### config.mk
export PLATFORM = ihp-sg13g2
export DESIGN_NAME = sccb_write_master
export DESIGN_NICKNAME = d
export VERILOG_FILES = /design/src/rtl/sccb_write_master.sv
export SDC_FILE = /design/constraint.sdc
export NUM_CORES = 1
export LEC_CHECK = 0
export BUFFER_PORTS_ARGS = -buffer_cell sg13g2_buf_2
export CORE_MARGIN = 22
export CORE_UTILIZATION = 56
export CTS_BUF_LIST = sg13g2_buf_4 sg13g2_buf_8 sg13g2_buf_16
export CTS_CLUSTER_DIAMETER = 80
export DETAILED_ROUTE_END_ITERATION = 7
export HOLD_SLACK_MARGIN = 0.05
export PLACE_DENSITY = 0.87
export SLEW_MARGIN = 0
export SYNTH_ARGS = -nofsm -noshare
export SYNTH_HDL_FRONTEND = slang
export SYNTH_SLANG_ARGS = --single-unit
export TNS_END_PERCENT = 1
### constraint.sdc
create_clock -name clk -period 1.5 [get_ports clk]
set_input_delay 0.3 -clock clk [delete_from_list [all_inputs] [get_ports clk]]
set_output_delay 0.3 -clock clk [all_outputs]
set_load 0.05 [all_outputs]
### src/rtl/sccb_write_master.sv
// sccb_write_master: SCCB 3-phase write initiator (ID byte, sub-address, data) driving SIOC/SIOD.
// Ports:
//   clk       in   system clock
//   reset_n   in   asynchronous active-low reset
//   tick      in   1-cycle timing strobe from the SCCB clock generator
//   start     in   request one write, accepted only when idle
//   dev_addr  in   [7:0] ID byte, latched on accept
//   reg_addr  in   [7:0] sub-address, latched on accept
//   wr_data   in   [7:0] write data, latched on accept
//   busy      out  high from the cycle after accept until done pulses
//   done      out  1-cycle pulse at end of transaction
//   ack_err   out  sticky X-bit check result, valid with done
//   sioc      out  SCCB clock (push-pull)
//   siod_oe   out  1 = pull SIOD low, 0 = release
//   siod_in   in   sampled SIOD pad value
// Option: define SCCB_ACK_CHECK_EN to sample SIOD on each X bit and flag a high level in ack_err.
module sccb_write_master #(
    parameter int TICKS_PER_QUARTER = 1
) (
    input  logic       clk,
    input  logic       reset_n,
    input  logic       tick,
    input  logic       start,
    input  logic [7:0] dev_addr,
    input  logic [7:0] reg_addr,
    input  logic [7:0] wr_data,
    output logic       busy,
    output logic       done,
    output logic       ack_err,
    output logic       sioc,
    output logic       siod_oe,
    input  logic       siod_in
);
    typedef enum logic [2:0] {IDLE, START, BIT, STOP, DONE} state_t;
    state_t      state, state_d;
    logic [7:0]  div;
    logic [1:0]  qc;
    logic [3:0]  bitc;
    logic [1:0]  bytec;
    logic [23:0] sh;
    logic        active, accept, q_stb, last_q, x_bit;
    logic        sioc_d, oe_d;
    assign active = state inside {START, BIT, STOP};
    assign accept = state == IDLE && start;
    assign q_stb  = active && tick && div == 8'(TICKS_PER_QUARTER - 1);
    assign last_q = q_stb && qc == 2'd3;
    assign x_bit  = bitc == 4'd8;
    always_ff @(posedge clk or negedge reset_n)
        if (!reset_n) state <= IDLE;
        else state <= state_d;
    always_comb begin
        state_d = state;
        case (state)
            IDLE:    state_d = start ? START : IDLE;
            START:   state_d = last_q ? BIT : START;
            BIT:     state_d = (last_q && x_bit && bytec == 2'd2) ? STOP : BIT;
            STOP:    state_d = last_q ? DONE : STOP;
            default: state_d = IDLE;
        endcase
    end
    // Bits shift out of sh[23]; the X bit leaves the shifter untouched.
    always_ff @(posedge clk or negedge reset_n) begin
        if (!reset_n) begin
            div   <= '0;
            qc    <= '0;
            bitc  <= '0;
            bytec <= '0;
            sh    <= '0;
        end else if (accept) begin
            div   <= '0;
            qc    <= '0;
            bitc  <= '0;
            bytec <= '0;
            sh    <= {dev_addr, reg_addr, wr_data};
        end else if (active && tick) begin
            div <= q_stb ? 8'd0 : div + 8'd1;
            if (q_stb) qc <= qc + 2'd1;
            if (state == BIT && last_q) begin
                bitc <= x_bit ? 4'd0 : bitc + 4'd1;
                if (x_bit && bytec != 2'd2) bytec <= bytec + 2'd1;
                if (!x_bit) sh <= {sh[22:0], 1'b0};
            end
        end
    end
    // SIOD only moves together with or after SIOC falls, except the START/STOP edges.
    always_comb begin
        sioc_d = sioc;
        oe_d   = siod_oe;
        if (q_stb) begin
            case (state)
                START: begin
                    oe_d   = qc == 2'd0 ? 1'b1 : siod_oe;
                    sioc_d = qc == 2'd2 ? 1'b0 : sioc;
                end
                BIT: begin
                    oe_d   = qc == 2'd0 ? (!x_bit && !sh[23]) : siod_oe;
                    sioc_d = qc == 2'd0 ? 1'b0 : qc == 2'd2 ? 1'b1 : sioc;
                end
                STOP: begin
                    oe_d   = qc == 2'd0 ? 1'b1 : qc == 2'd2 ? 1'b0 : siod_oe;
                    sioc_d = qc == 2'd0 ? 1'b0 : qc == 2'd1 ? 1'b1 : sioc;
                end
                default: ;
            endcase
        end
    end
    always_ff @(posedge clk or negedge reset_n) begin
        if (!reset_n) begin
            busy    <= 1'b0;
            done    <= 1'b0;
            sioc    <= 1'b1;
            siod_oe <= 1'b0;
        end else begin
            busy    <= state_d inside {START, BIT, STOP};
            done    <= state_d == DONE;
            sioc    <= sioc_d;
            siod_oe <= oe_d;
        end
    end
`ifdef SCCB_ACK_CHECK_EN
    always_ff @(posedge clk or negedge reset_n)
        if (!reset_n) ack_err <= 1'b0;
        else if (accept) ack_err <= 1'b0;
        else if (state == BIT && last_q && x_bit && siod_in) ack_err <= 1'b1;
`else
    logic unused_siod_in;
    assign unused_siod_in = siod_in;
    assign ack_err = 1'b0;
`endif
endmodule
======== Yosys cells after proc, flatten, opt, wreduce, memory -nomap -nowiden ========
Index checks and enable logic that the tools add are counted.
W data, S select, Z words.
storage, ports and cells
  output and inout port bits .............. 5
  flip-flop bits (word level) ............. 47
cells by class
  reduce and logical (&&, ||, !) cells .... 26
  add/sub/neg operators ................... 4
  eq/ne operators ......................... 20
  multiplexer cells ....................... 33
operator list
  cell                   number
  $mux W24               4
  $mux W8                3
  $mux W2                8
  $mux W4                4
  $eq A3 B2 Y1 const B   4
  $pmux W3 S4            1
  $mux W1                10
  $reduce_and A5 Y1      2
  $logic_and A1 B1 Y1    9
  $ne A3 B1 Y1 const B   3
  $add A8 B1 Y8 const B  1
  $logic_not A8 Y1       1
  $reduce_bool A2 Y1     4
  $eq A2 B2 Y1 const B   3
  $eq A3 B1 Y1 const B   2
  $ne A2 B1 Y1 const B   3
  $pmux W1 S3            2
  $reduce_and A3 Y1      2
  $reduce_bool A3 Y1     2
  $add A2 B1 Y2 const B  2
  $add A4 B1 Y4 const B  1
  $eq A4 B4 Y1 const B   1
  $ne A2 B2 Y1 const B   2
  $reduce_and A2 Y1      2
  other kinds (6)        7

======== Depth between registers and ports, before layout ========
Gate-level depths: netlist (run 1).
  depth after elaboration ................. 11
  depth in mapped cells ................... 7
  gate-level depth less buffers ........... 5

======== Least setup slack after synthesis (run 1) ========
Ideal clock, no wire load.
  path kind ............................... flip-flop to flip-flop
  start point ............................. register done (netlist name)
  end point ............................... register sh[13]
  setup slack ............................. 0.182 ns
  period minus slack after synthesis ...... 1.318 ns
  data required time ...................... 1.378 ns
  library setup time ...................... 0.122 ns
  stages on the path, launching flop included .. 8
  arrival time ............................ 1.195 ns
  path buffers ............................ 2
  path through ............................ dfrbpq_1 > nor2b_1 > nand4_1 > nor3_2 > or2_1 > buf_2 > buf_8 > o21ai_1
RTL lines
  item                  RTL line  RTL
  to (signal assigned)  74        sh <= {dev_addr, reg_addr, wr_data};
  to (signal assigned)  81        if (!x_bit) sh <= {sh[22:0], 1'b0};
  to (decl)             40        logic [23:0] sh;

======== Worst setup path after layout (run 1) ========
  start point ............................. register state[1]
  end point ............................... register sh[8]
on the way
  cells in the longest elaborated chain, start to end .. 8
  elaborated cells between the ends (all ways) .. 15
ends and longest elaborated chain
  item                                        RTL line  RTL
  from (decl)                                 35        state_t state, state_d;
  from (signal assigned)                      50        else state <= state_d;
  $eq A3 B1 Y1, or another cell as far along  43        assign active = state inside {START, BIT, STOP};
  $reduce_bool A3 Y1 (no source line)         --
  $logic_and A1 B1 Y1                         45, 75
  $logic_and A1 B1 Y1                         45        assign q_stb = active && tick && div == 8'(TICKS_PER_QUARTER - 1);
  $logic_and A1 B1 Y1                         46        assign last_q = q_stb && qc == 2'd3;
  $logic_and A1 B1 Y1                         78        if (state == BIT && last_q) begin
  $reduce_bool A2 Y1 (no source line)         --
  $reduce_and A3 Y1 (no source line)          --
Several ways; a longest one is shown, not always the timed one.
A chain may end at the register's enable or synchronous reset.

==> summary.md, run 1 <==
| Metric | Value |
|---|---|
| Initial antenna violation count | `0` |
| Top-area cell type share of the netlist area | `55.71%` |
| Hold WC Path Type | `input port to register` |
| Reg2reg setup slack | `between 0.1 and 0.15 ns` |
| Critical path type | `register to register` |
| GP Congestion | `0.5108` |
| Minimum clock period | `1.377 ns` |
| Wire length per cell | `22.70 um` |
| CP Capture Type | `register` |
| Final Instance Area | `0.004612 mm^2` |
| Filler cell count | `331` |
| Via count | `approximately 1,800` |
| Synth cell types | `28` |
| Layout area overhead | `13.99%` |
| H-tree depth | `3` |
| Utilization after layout | `65.65%` |
| Setup violations, final | `0` |
| Area contributors post-synth | `dfrbpq_1, o21ai_1, a22oi_1` |
| Most common cell in the netlist | `dfrbpq_1` |
| Final Hold Viols | `0` |
| Leakage Power | `0.1773 uW` |
| Antenna Cells | `0` |
| Part of the power in registers | `65.2%` |
| Worst path max stage delay | `0.24 ns` |
| DRC viols | `0` |
| Clock skew | `between 0.004 and 0.005 ns` |
| Vias in the first global route | `1,865` |
| Most instantiated cells after synthesis | `dfrbpq_1, inv_1, o21ai_1` |
| Clock latency at the later pin of the worst-skew pair | `about 0.23 ns` |
| Crit-path slowest cell | `nor3_2` |
| Worst reg2reg path startpoint | `state[1]` |
| Die width | `between 100 and 150 um` |
| Port Buffers | `31` |
| Status | `complete, no violations` |
| Total CTS buffers | `9` |
| Iter 0 DRT Violations | `roughly 110` |
| CTS tree | `done` |
| Critical path launch point | `state[1]` |
| N_taps | `0` |
| Root cell of the clock tree | `buf_4` |
| Crit path max fanout | `6` |
| DPL Wire Length | `5206 um` |
| Share of layout cells above drive strength 1 | `16.11%` |
| Global-route usage over all layers | `~6.0%` |
| Core area | `0.007025 mm^2` |
| Clock Path Buffers | `2` |
| Max-cap viol count | `0` |
| Fin Hold WS | `0.2344 ns` |
| Die height | `129 um` |
| Period utilization | `approximately nine tenths` |
| Die ar. | `0.01664 mm^2` |
| Layout net count | `between 300 and 400` |
| Crit path capture | `sh[8]` |
| Max-fanout violation count | `0` |
| Site row count | `22` |
| Yosys warnings | `1` |
| FF-to-FF path depth | `7` |
| Syn Area/Cell | `17.29 um^2` |
| Crit path depth | `7` |
| WP data arrival | `between 1 and 1.5 ns` |
| Fin cells | `298` |
| Area of placed instances | `0.004460 mm^2` |
| RR Endpoint | `sh[8]` |
| Bufs and invs on worst path | `2` |
| Routed WL | `6766 um` |
| Post-Syn Area | `0.004046 mm^2` |
| Vias per cell | `around 6.2` |
| Number of synthesized register bits | `46` |
| Mapped Nets | `~260` |
| CP cell instances | `nor2b_1 > nand4_1 > nor3_2 > buf_1 > buf_1 > a22oi_1 > o21ai_1` |
| Power share of the clock group | `12.5%` |
| First-pass GRT wire length | `11,010 um` |
| TritonRoute pass-1 iters | `4` |
| Mapped Cells | `about 230` |
| Post-synthesis sequential area ratio | `55.71%` |
| Clk slew on worst S/H paths | `0.05 ns` |
| Most frequent CP cell | `buf_1` |
| Pwr Density | `821.8 mW/mm^2` |
| Initial core utilization | `57.59%` |
| Yosys top cell by area | `dfrbpq_1` |
| Sink Count | `46` |
| Largest net degree at the start of global routing | `9` |
| Crit path max-delay family | `simple AND/OR/NAND/NOR gates` |
| Switching power share of the total | `a little under a quarter` |
| Actual slew at the worst max-slew pin | `~0.28 ns` |
| # IOs | `34` |
| Sw Pwr | `902.7 uW` |
| Maximum vdd drop | `0.01550 V` |
| Slew Viols, Final | `0` |
| Sum Neg Setup Slack | `0 ns` |
| Worst endpoint required time | `1.60 ns` |
| Combinational share of power | `22.3%` |
| Pint | `2887 uW` |
| ANT nets after route | `0` |
| Overflow after GRT | `0` |
| Top FF cell, synth | `dfrbpq_1` |
| Slew HR | `89.00%` |
| Min-Delay Path Depth | `3` |
| Max Fclk | `726.1 MHz` |
| DP Cell Count | `286` |
| Startpoint Class | `register` |
==> power by group through the flow <==
stage	combinational [uW]	sequential (uW)	clock (uW)
floorplan	607	2470	0
global placement	788	2480	0
finish	846	2470	474
global route	948	2510	535
CTS	840	2470	488
detailed placement	828	2490	0
==> cells by family (layout without fill, tap and decap cells) <==
kind of cell,count (synthesis),in the layout,synth area share [%]
xor+xnor,13,13,4.665
buf+inv,41,105,7.132
other cells,1,1,0.1794
simple gates,73,73,16.77
flops,46,46,55.71
compound gates,55,55,13.30
mux,5,5,2.243
==> flip-flops by register name, summed over array words and instances (netlist names) <==
| signal | cells |
|---|---|
| siod_oe | 1 |
| sioc | 1 |
| done | 1 |
| qc | 2 |
| sh | 24 |
| bytec | 2 |
| busy | 1 |
| bitc | 4 |
| div | 8 |
| state | 2 |
==> cell usage in the layout, fill, tap and decap left out, drive strengths merged <==
master,count
tielo,1
nand3,6
nor2,19
or3,1
mux2,5
nand2,11
nor4,5
or2,3
and3,1
nor2b,5
buf,75
inv,30
a21oi,6
nand2b,6
o21ai,27
or4,1
and4,2
xnor2,6
nor3,6
a22oi,22
nand4,5
dfrbpq,46
xor2,7
and2,2
==> timing repair <==
| action | CTS | global route |
|---|---|---|
| endpoints found under the setup margin | 0 | 5 |
| hold endpoints to repair | 0 | 0 |
| setup buffers | 0 | 1 |
| gates resized for setup | 0 | 1 |
| hold buffers | 0 | 0 |
==> worst reg2reg max path: cells and delay by family (launching register included) <==
family                 cells  stage delay, ns
buffers and inverters      2            0.32
AO/OA/AOI/OAI              2            0.14
AND/OR/NAND/NOR            3            0.58
flip-flops                 1            0.19
==> per-layer routing <==
metal / global-route usage, % / vias to the layer above / wire (um)
Metal1: - / 959 / -
Metal2: 15.05 / 805 / 3227
Metal3: 9.802 / 68 / 3176
Metal4: 0 / 2 / 348
Metal5: 0 / - / 13
==> stage by stage <==
| stage | setup WS, ns | power [uW] |
|---|---|---|
| final | 0.1229 | 3790 |
| after global routing | -0.01568 | 3988 |
| after CTS | 0.08931 | 3802 |
| after detailed placement | -0.01001 | 3323 |
| after global placement | 0.05350 | 3266 |
| after floorplan | 0.1825 | 3079 |
==> cell type report <==
class / count / area (um^2) / share of cell area, %
tie cells: 1 / 7.258 / 0.1574
multi-input cells: 146 / 1501 / 32.53
repair buffers: 66 / 557.0 / 12.08
clock buffers: 9 / 130.6 / 2.832
flip-flops and latches: 46 / 2253 / 48.86
inverters: 28 / 152.4 / 3.304
clock inverters: 2 / 10.89 / 0.2360
==> worst min path at each step <==
stage | from | end | slack, ns
2_1_floorplan | sh[23] | sh[23] | 0.28
3_3_place_gp | sh[18] | sh[18] | 0.29
3_5_place_dp | sh[17] | sh[17] | 0.29
4_1_cts | wr_data[0] | sh[0] | 0.23
5_1_grt | wr_data[0] | sh[0] | 0.22
6_report | wr_data[0] | sh[0] | 0.23
Note: power is estimated with default switching activity, not from simulation.
==> run 2, diff against run 1 <==
- CORE_UTILIZATION: 56 -> 61
- PLACE_DENSITY: 0.87 -> 0.93
- clock period: 1.5 -> 1.6 ns (I/O delays scaled with it)
==> run 2 against run 1 <==
Register-to-register slack gained 0.11 ns. Fmax rose by 0.60%. Sequential share of layout area grew 0.56 points. Flip-flop and latch count unchanged. Cell count fell by 1.3%. Sequential power down 6%. Critical path depth stayed put. Critical endpoint is now sh[4]. Largest power group unchanged.
==> summary.md, run 2 (synthesized netlist as in run 1, its figures left out) <==
| Metric | Value |
|---|---|
| Status | `complete, no violations` |
| DRC viols | `0` |
| Via count | `around 1,700` |
| Total CTS buffers | `9` |
| Sink Count | `46` |
| Top flop regs | `sh x24, div x8, bitc x4` |
| TritonRoute pass-1 iters | `4` |
| Crit path max-delay family | `simple AND/OR/NAND/NOR gates` |
| Sw Pwr | `824.6 uW` |
| Utilization after layout | `70.81%` |
| Vias per cell | `5.949` |
| Initial core utilization | `roughly 63%` |
| Worst reg2reg path startpoint | `div[5]` |
| Fin cells | `between 200 and 300` |
| # IOs | `34` |
| Switching power share of the total | `23.43%` |
| Slew Viols, Final | `0` |
| Initial antenna violation count | `0` |
| FF-to-FF path depth | `7` |
| Port Buffers | `31` |
| Clock latency at the later pin of the worst-skew pair | `roughly 0.22 ns` |
| Root cell of the clock tree | `buf_4` |
| CP Capture Type | `register` |
| Pwr Density | `771.9 mW/mm^2` |
| First-pass GRT wire length | `between 10,000 and 15,000 um` |
| Period utilization | `between 80% and 90%` |
| Maximum vdd drop | `0.007285 V` |
| Most frequent cells in the layout | `dfrbpq_1, buf_2, inv_1, buf_1, o21ai_1` |
| Vias in the first global route | `approximately 1,800` |
| Antenna Cells | `0` |
| Die ar. | `0.01574 mm^2` |
| Layout net count | `323` |
| Hold WC Path Type | `input port to register` |
| WP data arrival | `around 1.5 ns` |
| Crit-path slowest cell | `nor4_2` |
| Minimum clock period | `1.369 ns` |
| Commonest non-fill, non-tap cell in the layout | `dfrbpq_1` |
| Crit path capture | `sh[4]` |
| RSZ-0062 raised after global routing | `false` |
| Dpl ws | `0.1241 ns` |
| Share of layout cells above drive strength 1 | `14.97%` |
| Final Hold Viols | `0` |
| Worst endpoint required time | `1.69 ns` |
| Iter 0 DRT Violations | `87` |
| Max-cap viol count | `0` |
| Crit path depth | `7` |
| Layout area overhead | `12.69%` |
| DPL Wire Length | `5183 um` |
| Clock skew | `0.005082 ns` |
| Critical path type | `register to register` |
| Setup slack after layout | `0.2311 ns` |
| Overflow after GRT | `0` |
| Worst path max stage delay | `0.22 ns` |
| Max FFs per register | `24` |
| Max Fclk | `730.5 MHz` |
| Post-cts resize count | `0` |
| ANT nets after route | `0` |
| CTS tree | `done` |
| Max-fanout violation count | `0` |
| Core area | `0.006439 mm^2` |
| Site row count | `21` |
| Pint | `2695 uW` |
| Leakage Power | `around 0.15 uW` |
| GP Congestion | `0.5274` |
| Post-CTS Hold Fix Bufs | `0` |
| Slew HR | `between 80% and 90%` |
| Die width | `125.4 um` |
| Part of the power in registers | `between 60% and 70%` |
| Filler cell count | `285` |
| Startpoint Class | `register` |
| Clock Path Buffers | `2` |
| Power share of the clock group | `12.5%` |
| Global-route usage over all layers | `6.021%` |
| Biggest register | `sh` |
| Bufs and invs on worst path | `2` |
| Post-CTS Setup Inserts | `0` |
| Die height | `125.4 um` |
| Routed WL | `approximately 6500 um` |
| H-tree depth | `3` |
| CP cell instances | `nor4_2 > nand2_1 > nor3_2 > buf_2 > buf_1 > a22oi_1 > o21ai_1` |
| Crit path max fanout | `8` |
| Reg2reg setup slack | `0.23 ns` |
| Clk slew on worst S/H paths | `0.04 ns` |
| Critical path launch point | `div[5]` |
| Wire length per cell | `22.22 um` |
| RR Endpoint | `sh[4]` |
| N_taps | `0` |
| Largest net degree at the start of global routing | `9` |
| Setup violations, final | `0` |
| Combinational share of power | `21.6%` |
| Sum Neg Setup Slack | `0 ns` |
| Actual slew at the worst max-slew pin | `0.4146 ns` |
| DP Cell Count | `283` |
## run 2: metal layers
metal	up-vias	global-route usage (%)	part of all wire [%]	routed length (um)
Metal2	739	15.56	52	3426
Metal5	-	0	0	0
Metal4	0	0	3.9	256
Metal1	957	-	-	-
Metal3	53	9.289	44	2849
## run 2: area by class of cell
type	count	area, um^2	share of cell area [%]
Sequential cell	46	2253	49.42
Multi-Input combinational cell	146	1497	32.83
Timing Repair Buffer	62	508.0	11.14
Inverter	28	152.4	3.343
Clock buffer	9	130.6	2.865
Clock inverter	2	10.89	0.2388
Tie cell	1	7.258	0.1592
## run 2: worst min-delay path by stage
stage | startpoint | to | slack [ns] | cells after the start
after floorplan | sh[23] | sh[23] | 0.28 | 2
after global placement | sh[0] | sh[0] | 0.29 | 2
after detailed placement | sh[5] | sh[5] | 0.29 | 2
after CTS | wr_data[0] | sh[0] | 0.25 | 3
after global routing | wr_data[0] | sh[0] | 0.25 | 3
final | wr_data[0] | sh[0] | 0.26 | 3
## run 2: power groups by stage
stage	Sequential, uW	Combinational, uW	Clock (uW)
2_1_floorplan	2320	569	0
3_3_place_gp	2330	715	0
3_5_place_dp	2340	755	0
4_1_cts	2330	762	452
5_1_grt	2350	846	492
6_report	2320	760	440
## run 2: worst reg2reg max path, stage delays in order (launching register included)
cell      delay (ns)
dfrbpq_1        0.21
nor4_2          0.22
nand2_1         0.17
nor3_2          0.13
buf_2           0.15
buf_1           0.18
a22oi_1         0.11
o21ai_1         0.06
## run 2: metrics by stage
stage	instance area [um^2]	hold WS [ns]	total power, uW
after floorplan	4046	0.2753	2886
after global placement	4418	0.2880	3046
after detailed placement	4418	0.2914	3098
after CTS	4560	0.2511	3539
after global routing	4560	0.2461	3690
final	4560	0.2630	3519
==> run 3, diff against run 2 <==
- CORE_ASPECT_RATIO: unset -> 2
- CORE_UTILIZATION: 61 -> 45
- PLACE_DENSITY: 0.93 -> 0.73
==> run 3 against run 2 <==
Clock-buffer cell count did not move. Via count rose by 1.9%. Global-route usage fell by 0.74 points. Setup slack improved by 0.036 ns. Utilization fell by 19 points. Clock power rose by 5.7%. Routed wire length rose by 5.0%. Sequential power barely moved. Register-to-register slack improved by 0.04 ns. Power rose by 0.97%. Critical path type unchanged. Largest cell class unchanged.
==> summary.md, run 3 (synthesized netlist as in run 1, its figures left out) <==
| Metric | Value |
|---|---|
| Status | `complete, no violations` |
| Vias in the first global route | `between 1,500 and 2,000` |
| Final Instance Area | `0.004570 mm^2` |
| Final Hold Viols | `0` |
| Metal2 wire length | `between 4000 and 5000 um` |
| Die ar. | `0.01978 mm^2` |
| Max-fanout violation count | `0` |
| DR WL Metal3 | `2641 um` |
| Commonest non-fill, non-tap cell in the layout | `dfrbpq_1` |
| ANT nets after route | `0` |
| Actual slew at the worst max-slew pin | `0.4249 ns` |
| Leakage Power | `0.2813 uW` |
| Power share of the clock group | `between 10% and 20%` |
| Antenna Cells | `0` |
| WP data arrival | `1.43 ns` |
| Largest net degree at the start of global routing | `9` |
| Hold WC Path Type | `input port to register` |
| Combinational share of power | `between 20 and 25%` |
| CP Capture Type | `register` |
| Critical path type | `register to register` |
| Layout area overhead | `12.96%` |
| Most frequent cells in the layout | `dfrbpq_1, buf_2, inv_1` |
| Crit path max fanout | `8` |
| Clock Path Buffers | `2` |
| Sink Count | `46` |
| Die height | `178.1 um` |
| Routed WL | `between 6000 and 7000 um` |
| GP Congestion | `between 0.5 and 0.6` |
| Crit-path slowest cell | `nor4_1` |
| Sw Pwr | `around 850 uW` |
| Maximum vdd drop | `0.005498 V` |
| Share of layout cells above drive strength 1 | `17.24%` |
| Max-cap viol count | `0` |
| H-tree depth | `3` |
| Minimum clock period | `approximately 1.3 ns` |
| Slew Viols, Final | `0` |
| Period utilization | `83.28%` |
| Post-CTS Hold Fix Bufs | `0` |
| Site row count | `35` |
| RSZ-0062 raised after global routing | `false` |
| Slew HR | `83.05%` |
| Worst path max stage delay | `0.40 ns` |
| Sum Neg Setup Slack | `0 ns` |
| Port Buffers | `31` |
| Startpoint Class | `register` |
| Vias per cell | `6.148` |
| Initial antenna violation count | `0` |
| Initial core utilization | `45.84%` |
| Via count | `1,783` |
| Die width | `111.1 um` |
| Max Fclk | `roughly 750 MHz` |
| Worst endpoint required time | `1.70 ns` |
| Core area | `approximately 0.009 mm^2` |
| Global-route usage over all layers | `5.279%` |
| Utilization after layout | `51.78%` |
| Layout net count | `319` |
| Top flop regs | `sh x24, div x8, bitc x4` |
| Pwr Density | `777.5 mW/mm^2` |
| Wire length per cell | `23.66 um` |
| Setup violations, final | `0` |
| Biggest register | `sh` |
| Pint | `about 2700 uW` |
| Max FFs per register | `24` |
| Clk slew on worst S/H paths | `0.05 ns` |
| CTS tree | `done` |
| DRC viols | `0` |
| Clock latency at the later pin of the worst-skew pair | `0.23 ns` |
| Total CTS buffers | `9` |
| Post-CTS Setup Inserts | `0` |
| Switching power share of the total | `23.79%` |
| CP cell instances | `nor4_1 > nor3_2 > or2_1 > buf_8 > o21ai_1` |
| DPL Wire Length | `5268 um` |
| Area of placed instances | `0.004429 mm^2` |
| Post-cts resize count | `0` |
| Root cell of the clock tree | `buf_4` |
| Wire length on Metal4 | `~150 um` |
| # IOs | `34` |
| Iter 0 DRT Violations | `88` |
| N_taps | `0` |
| TritonRoute pass-1 iters | `4` |
| Overflow after GRT | `0` |
| Clock skew | `around 0.0042 ns` |
| Part of the power in registers | `65.4%` |
| First-pass GRT wire length | `11,140 um` |
run 3: cell types whose count changed in the layout (fill, tap and decap cells not counted):
| cell | previous run | this run |
|---|---|---|
| buf_2 | 32 | 36 |
| buf_1 | 30 | 20 |
| buf_8 | 0 | 2 |
run 3: power by group through the flow:
stage	Sequential, uW	Combinational, uW	Clock [uW]
global placement	2340	738	0
global route	2360	860	519
CTS	2330	766	479
finish	2330	764	465
detailed placement	2350	760	0
floorplan	2320	569	0
run 3: path summary, 6_finish.rpt:
kind	start	to	slack, ns	cells after the start
setup / recovery	bitc[0]	sh[13]	0.27	5
hold reg to reg	sh[8]	sh[8]	0.30	2
hold / removal	wr_data[0]	sh[0]	0.25	3
min in group asynchronous	reset_n	sh[0]	0.33	1
max in group asynchronous	reset_n	div[5]	0.87	3
setup reg to reg	bitc[0]	sh[13]	0.27	5
run 3: metrics by stage:
step,setup slack (ns),instances,hold WS (ns),power (uW)
after floorplan,0.2825,234,0.2753,2886
after global placement,0.1774,279,0.2877,3074
after detailed placement,0.1685,279,0.2924,3106
after CTS,0.2796,290,0.2388,3573
after global routing,0.1695,290,0.2269,3739
final,0.2675,290,0.2507,3554
run 3: area by class of cell:
cell class | instances | area, um^2
Tie cell | 1 | 7.258
Clock inverter | 2 | 10.89
Clock buffer | 9 | 130.6
Fill cell | 533 | 4257
Multi-Input combinational cell | 146 | 1497
Inverter | 28 | 152.4
Sequential cell | 46 | 2253
Timing Repair Buffer | 58 | 518.9
run 3: layer usage:
| metal | part of all wire, % | GRT usage (%) | vias to the layer above |
|---|---|---|---|
| Metal5 | 0 | 0 | - |
| Metal4 | 2.1 | 0 | 0 |
| Metal3 | 38 | 6.684 | 34 |
| Metal2 | 59 | 15.66 | 806 |
| Metal1 | - | - | 943 |
run 3: critical path: cells and delay by family (launching register included):
family          cells  cell delay (ns)
simple gates        3             0.75
flops               1             0.23
buf+inv             1             0.13
compound gates      1             0.09
